--- src/rtl/store_buffer.sv ---
// In-order store buffer with a 1-cycle push-to-memory latency; st_ready=!full, mem_* held while mem_ready=0.
// Optional store-to-load forwarding is built when STORE_BUF_FWD_EN is defined.
module store_buffer #(
  parameter int DEPTH = 4
) (
  input  logic                     clk,
  input  logic                     reset,
  input  logic                     st_valid,
  output logic                     st_ready,
  input  logic [31:0]              st_addr,
  input  logic [31:0]              st_data,
  input  logic [3:0]               st_mask,
  output logic                     mem_valid,
  input  logic                     mem_ready,
  output logic [31:0]              mem_addr,
  output logic [31:0]              mem_wdata,
  output logic [3:0]               mem_wstrb,
  output logic [$clog2(DEPTH):0]   count,
  output logic                     empty,
  output logic                     full,
  input  logic [31:0]              ld_addr,
  output logic [31:0]              fwd_data,
  output logic [3:0]               fwd_mask
);

  localparam int PW = $clog2(DEPTH);
  localparam int CW = PW + 1;

  logic [29:0]   r_addr [DEPTH];
  logic [31:0]   r_data [DEPTH];
  logic [3:0]    r_mask [DEPTH];
  logic [PW-1:0] r_wr_ptr;
  logic [PW-1:0] r_rd_ptr;
  logic [CW-1:0] r_count;

  logic w_push;
  logic w_pop;
  logic w_unused;

  assign empty     = (r_count == '0);
  assign full      = (r_count == CW'(DEPTH));
  assign count     = r_count;
  assign st_ready  = !full;
  assign mem_valid = !empty;
  assign mem_addr  = {r_addr[r_rd_ptr], 2'b00};
  assign mem_wdata = r_data[r_rd_ptr];
  assign mem_wstrb = r_mask[r_rd_ptr];

  // An all-zero mask completes the handshake but writes nothing, so it is never queued.
  assign w_push = st_valid && st_ready && (st_mask != 4'b0000);
  assign w_pop  = mem_valid && mem_ready;

  always_ff @(posedge clk or posedge reset) begin
    if (reset) begin
      r_wr_ptr <= '0;
      r_rd_ptr <= '0;
      r_count  <= '0;
      for (int i = 0; i < DEPTH; i++) begin
        r_addr[i] <= '0;
        r_data[i] <= '0;
        r_mask[i] <= '0;
      end
    end else begin
      if (w_push) begin
        r_addr[r_wr_ptr] <= st_addr[31:2];
        r_data[r_wr_ptr] <= st_data;
        r_mask[r_wr_ptr] <= st_mask;
        r_wr_ptr         <= r_wr_ptr + PW'(1);
      end
      if (w_pop) begin
        r_rd_ptr <= r_rd_ptr + PW'(1);
      end
      if (w_push && !w_pop) begin
        r_count <= r_count + CW'(1);
      end else if (!w_push && w_pop) begin
        r_count <= r_count - CW'(1);
      end
    end
  end

`ifdef STORE_BUF_FWD_EN
  logic [PW-1:0] w_idx;

  // Walk oldest to newest so younger matching stores overwrite older lanes.
  always_comb begin
    fwd_data = '0;
    fwd_mask = '0;
    w_idx    = r_rd_ptr;
    for (int i = 0; i < DEPTH; i++) begin
      w_idx = r_rd_ptr + PW'(i);
      if ((CW'(i) < r_count) && (r_addr[w_idx] == ld_addr[31:2])) begin
        fwd_mask = fwd_mask | r_mask[w_idx];
        for (int b = 0; b < 4; b++) begin
          if (r_mask[w_idx][b]) begin
            fwd_data[8*b +: 8] = r_data[w_idx][8*b +: 8];
          end
        end
      end
    end
  end

  assign w_unused = ^{st_addr[1:0], ld_addr[1:0]};
`else
  assign fwd_data = '0;
  assign fwd_mask = '0;
  assign w_unused = ^{st_addr[1:0], ld_addr};
`endif

endmodule

--- config.mk ---
export PLATFORM = asap7
export DESIGN_NAME = store_buffer
export DESIGN_NICKNAME = d
export VERILOG_FILES = /design/src/rtl/store_buffer.sv
export SDC_FILE = /design/constraint.sdc
export NUM_CORES = 1
export LEC_CHECK = 0
export BUFFER_PORTS_ARGS = -buffer_cell BUFx2_ASAP7_75t_R
export CAP_MARGIN = 10
export CORE_MARGIN = 1.2
export CORE_UTILIZATION = 63
export CORNER = TC
export DETAILED_ROUTE_END_ITERATION = 6
export PLACE_DENSITY = 0.91
export SLEW_MARGIN = 40
export SYNTH_ARGS = -nofsm -noshare
export SYNTH_HDL_FRONTEND = slang
export SYNTH_SLANG_ARGS = --single-unit
--- constraint.sdc ---
# times in ps, capacitances in fF
create_clock -name clk -period 1795 [get_ports clk]
set_clock_uncertainty 10 [all_clocks]
set_input_delay 359 -clock clk [delete_from_list [all_inputs] [get_ports clk]]
set_output_delay 359 -clock clk [all_outputs]
set_load 0.5 [all_outputs]
Yosys cells after proc, flatten, opt, wreduce, memory -nomap -nowiden:

Index checks and enable logic that the tools add are counted.

* add/sub/neg operators: 4
* magnitude comparators: 3
* eq/ne operators: 1
* muxes and demuxes: 20
* bitwise operators: 2
* reductions and logical operators: 13

Operators with widths (count)
* bitwise mux 128 bit: 1
* bitwise mux 120 bit: 1
* two-way mux 32 bit: 3
* two-way mux 30 bit: 3
* binary-select mux 32 bit (select 2 bit): 1
* demux 32 bit (select 2 bit): 1
* binary-select mux 30 bit (select 2 bit): 1
* demux 30 bit (select 2 bit): 1
* bitwise mux 16 bit: 1
* two-way mux 4 bit: 3
* binary-select mux 4 bit (select 2 bit): 1
* demux 4 bit (select 2 bit): 1
* >= comparator 3 bit, second input constant: 2
* logical AND 1 bit: 6
* two-way mux 3 bit: 2
* NOT 2 -> 3 bit: 2
* adder 2 x 1 -> 2 bit, second input constant: 2
* logical NOT 1 bit: 4
* nonzero test 4 bit: 1
* adder 3 x 1 -> 3 bit, second input constant: 1
* equality test 3 bit, second input constant: 1
* logical NOT 3 bit: 1
* less-than comparator 3 x 1 -> 1 bit, second input constant: 1
* subtractor 3 x 1 -> 3 bit, second input constant: 1
* nonzero test 2 bit: 1

* register bits: 271
* input port bits: 104

Logic depth before layout (Yosys ltp):

* depth after elaboration: 8
* gate-level depth with buffers: 7
* gate-level depth less buffers: 5

Least setup slack after synthesis:

No wires, ideal clock.

* path kind: reg-to-output
* start: register r_rd_ptr[0]
* end: output port mem_addr[22]
* arrival: 212.4 ps
* path slack: 1213.6 ps
* cell stages (with the launch flop): 7
* path through: DFFASRHQNx1 BUFx2 BUFx2 BUFx2 NAND2x1 OA211x2 AO21x1

* word-level cells in the longest chain between the ends: 4

Ends and longest elaborated chain
* start: declaration: RTL line 33 `logic [PW-1:0] r_rd_ptr;`
* start signal: assignment: RTL line 71 `r_rd_ptr <= r_rd_ptr + PW'(1);`
* NOT 2 -> 3 bit (not written as such): RTL line 45 `assign mem_addr = {r_addr[r_rd_ptr], 2'b00};`
* binary-select mux 30 bit (select 2 bit): RTL line 45
* two-way mux 30 bit (not written as such) (2 in a row): RTL line 45
* end: declaration: RTL line 15 `output logic [31:0] mem_addr,`

No other way between the ends. The select of a mux whose other input is x is not followed.

Worst setup path in the final report:

* start: register r_rd_ptr[0]
* end: output port mem_addr[30]

Same word-level chain as after synthesis.

==> results.sh <==
export IMPL_clk_path_buf_depth=3
export IMPL_reg2reg_to="r_data[8]"
export IMPL_path_clk_slew_ps=16
export IMPL_start_util_pct=64.31
export IMPL_synth_cell_area_um2=213.6
export IMPL_place_port_buffers=142
export IMPL_place_area_um2=231.7
export IMPL_insertion_delay_ps=103
export IMPL_tritoncts="built"
export IMPL_cts_resized=0
export IMPL_final_nets=2075
export IMPL_row_count=67
export IMPL_drtAntennaViolNets=0
export IMPL_r2r_start="count[1]"
export IMPL_avgSynthCellArea_um2=0.1329
export IMPL_min_period_ps=850.1
export IMPL_start_kind="register"
export IMPL_synthCells=1607
export IMPL_drc=0
export IMPL_crit_type="register to output port"
export IMPL_grt_ovfl_total=0
export IMPL_seq_area_um2=102.7
export IMPL_hold_ws_ps=61.45
export IMPL_power_mw=1.136
export IMPL_status="finished clean"
export IMPL_total_leakage_power_nw=164.3
export IMPL_setup_ws_ps=944.9
export IMPL_final_max_slew_viol_count=0
export IMPL_antenna_cells=0
export IMPL_ff2ff_setup_slack_ps=1351
export IMPL_final_common_cell="AO21x1"
export IMPL_worst_hold_path_endpoint="r_addr[21]"
export IMPL_final_area_um2=246.3
export IMPL_m4_wirelength_um=761
export IMPL_rsz0062_at_grt="no"
export IMPL_timing_critical_path_to_type="output port"
export IMPL_hp_class="register to register"
export IMPL_dpl_hpwl_um=2584
export IMPL_wl_m3_um=2362
export IMPL_ios=215
export IMPL_cts_buffers=31
export IMPL_place_inst=2049
export IMPL_area_growth_pct=15.30
export IMPL_htreeDepth=1
export IMPL_grt_pass1_vias=14170
export IMPL_die_h_um=20.81
export IMPL_via_count=15460
export IMPL_fillCellCount=1455
export IMPL_dieWidth_um=20.81
export IMPL_seq_area_frac_synth_pct=48.10
export IMPL_arrival_ps=481
export IMPL_cts_setup_buffers=0
export IMPL_dr_pass1_iters=4
export IMPL_gr_usage_all_layers_pct=12.13
export IMPL_core_um2=332.1
export IMPL_drive_above_1_share_pct=29.81
export IMPL_worstHoldPathCells=2
export IMPL_grt_max_degree=134
export IMPL_cts_root_buf="BUFx4"
export IMPL_gp_congestion=0.5570
export IMPL_slew_headroom_pct=45.36
export IMPL_hold_buffers=0
export IMPL_grt_pass1_wl_um=7038
export IMPL_tightest_slew_ps=174.9
export IMPL_instances_no_fill=2123
export IMPL_critPathMaxFanout=25
export IMPL_drt_iter0_markers=484
export IMPL_pre_cts_slack_ps=862.8
export IMPL_fmax_ghz=1.176
export IMPL_power_density_nw_per_um2=4611
export IMPL_r2r_cells=6
export IMPL_cp_required_ps=1426
export IMPL_synth_distinct_cells=22
export IMPL_yosys_warnings=1
export IMPL_fin_tns_setup_ps=0
export IMPL_cap_viol_max_count=0
export IMPL_m2Wirelength_um=1300
export IMPL_finish_utilization_pct=74.15
export IMPL_mostFrequentLayoutCells="AO21x1 (398), INVx1 (272), DFFASRHQNx1 (271), TIEHIx1 (271), OA21x2 (265)"
export IMPL_die_area_um2=433.2
export IMPL_fin_crit_sh_pct=47.36
export IMPL_ir_worst_vdd_mv=1.699
export IMPL_ys_ff_latch=271
export IMPL_finalHoldViolCount=0
export IMPL_setup_viol=0
export IMPL_vias_per_cell=7.280
export IMPL_wirelength_um=4579
export IMPL_cts_sinks=271
export IMPL_hold_path_startpoint="r_addr[21]"
export IMPL_avgRoutedWirePerCell_um=2.157
export IMPL_multi_input_area_um2=84.53
worst max-delay path: stages, from the launching register on:
cell and delay [ps]:
DFFASRHQNx1 63, BUFx4 52, BUFx12f 32, BUFx3 49
BUFx16f 40, BUFx12 34, NAND2x1 10, OA211x2 35
AO21x1 24, BUFx2 19
layer usage:
metal  GRT usage, %  vias up  part of all wire [%]
M1                -     5622                     -
M2            27.82     8209                    28
M3            25.88     1450                    52
M4            2.924      174                    17
M5            2.632        0                   3.4
M6                0        0                     0
M7                0        -                     0
cells in the mapped netlist (all sizes together):
master / number / area, um2
OA211: 67 / 7.815
DFFASRHQN: 271 / 102.7
XNOR2: 5 / 0.8019
OR4: 1 / 0.1021
AO21: 398 / 34.82
TIELO: 1 / 0.04374
OR2: 1 / 0.08748
NAND2: 72 / 6.532
AND4: 1 / 0.1021
INV: 274 / 11.98
AND3: 3 / 0.2624
BUF: 168 / 14.26
AOI21: 1 / 0.1166
AO32: 1 / 0.1166
NOR2: 69 / 6.036
TIEHI: 1 / 0.04374
AND2: 6 / 0.5249
OR3: 2 / 0.1750
OA21: 265 / 27.05
power breakdown:
part / switching [mW] / internal [mW] / leakage, nW
Sequential: 0.0477 / 0.320 / 50.8
Clock: 0.0609 / 0.0796 / 10.3
Combinational: 0.276 / 0.350 / 103
Total: 0.385 / 0.750 / 164
registers in the layout, summed over array words and instances (netlist names):
register  flops
count         3
r_wr_ptr      2
r_rd_ptr      2
r_mask       16
r_addr      120
r_data      128
cell families after synthesis:
| group | synth area share (%) |
|---|---|
| flops | 48.10 |
| other cells | 0.04096 |
| xor+xnor | 0.3754 |
| compound gates | 32.73 |
| simple gates | 6.471 |
| buf+inv | 12.29 |
cell type report:
type	instances	share of cell area (%)
tap	134	1.587
sequential	271	41.71
timing repair buffer	192	8.839
inverter	274	4.896
tie	309	5.488
multi-input combinational	892	34.33
clock buffer	50	3.102
clock inverter	1	0.04736
how the worst max path moves through the flow:
stage	from	end	slack [ps]	cells after the start
floorplan	reset	count[0]	677	1
global placement	st_mask[2]	r_data[10]	856	7
detailed placement	st_mask[2]	r_data[120]	863	7
CTS	r_rd_ptr[0]	mem_addr[30]	915	8
global route	r_rd_ptr[0]	mem_addr[30]	927	9
finish	r_rd_ptr[0]	mem_addr[30]	945	9
(Power assumes the default switching activity.)
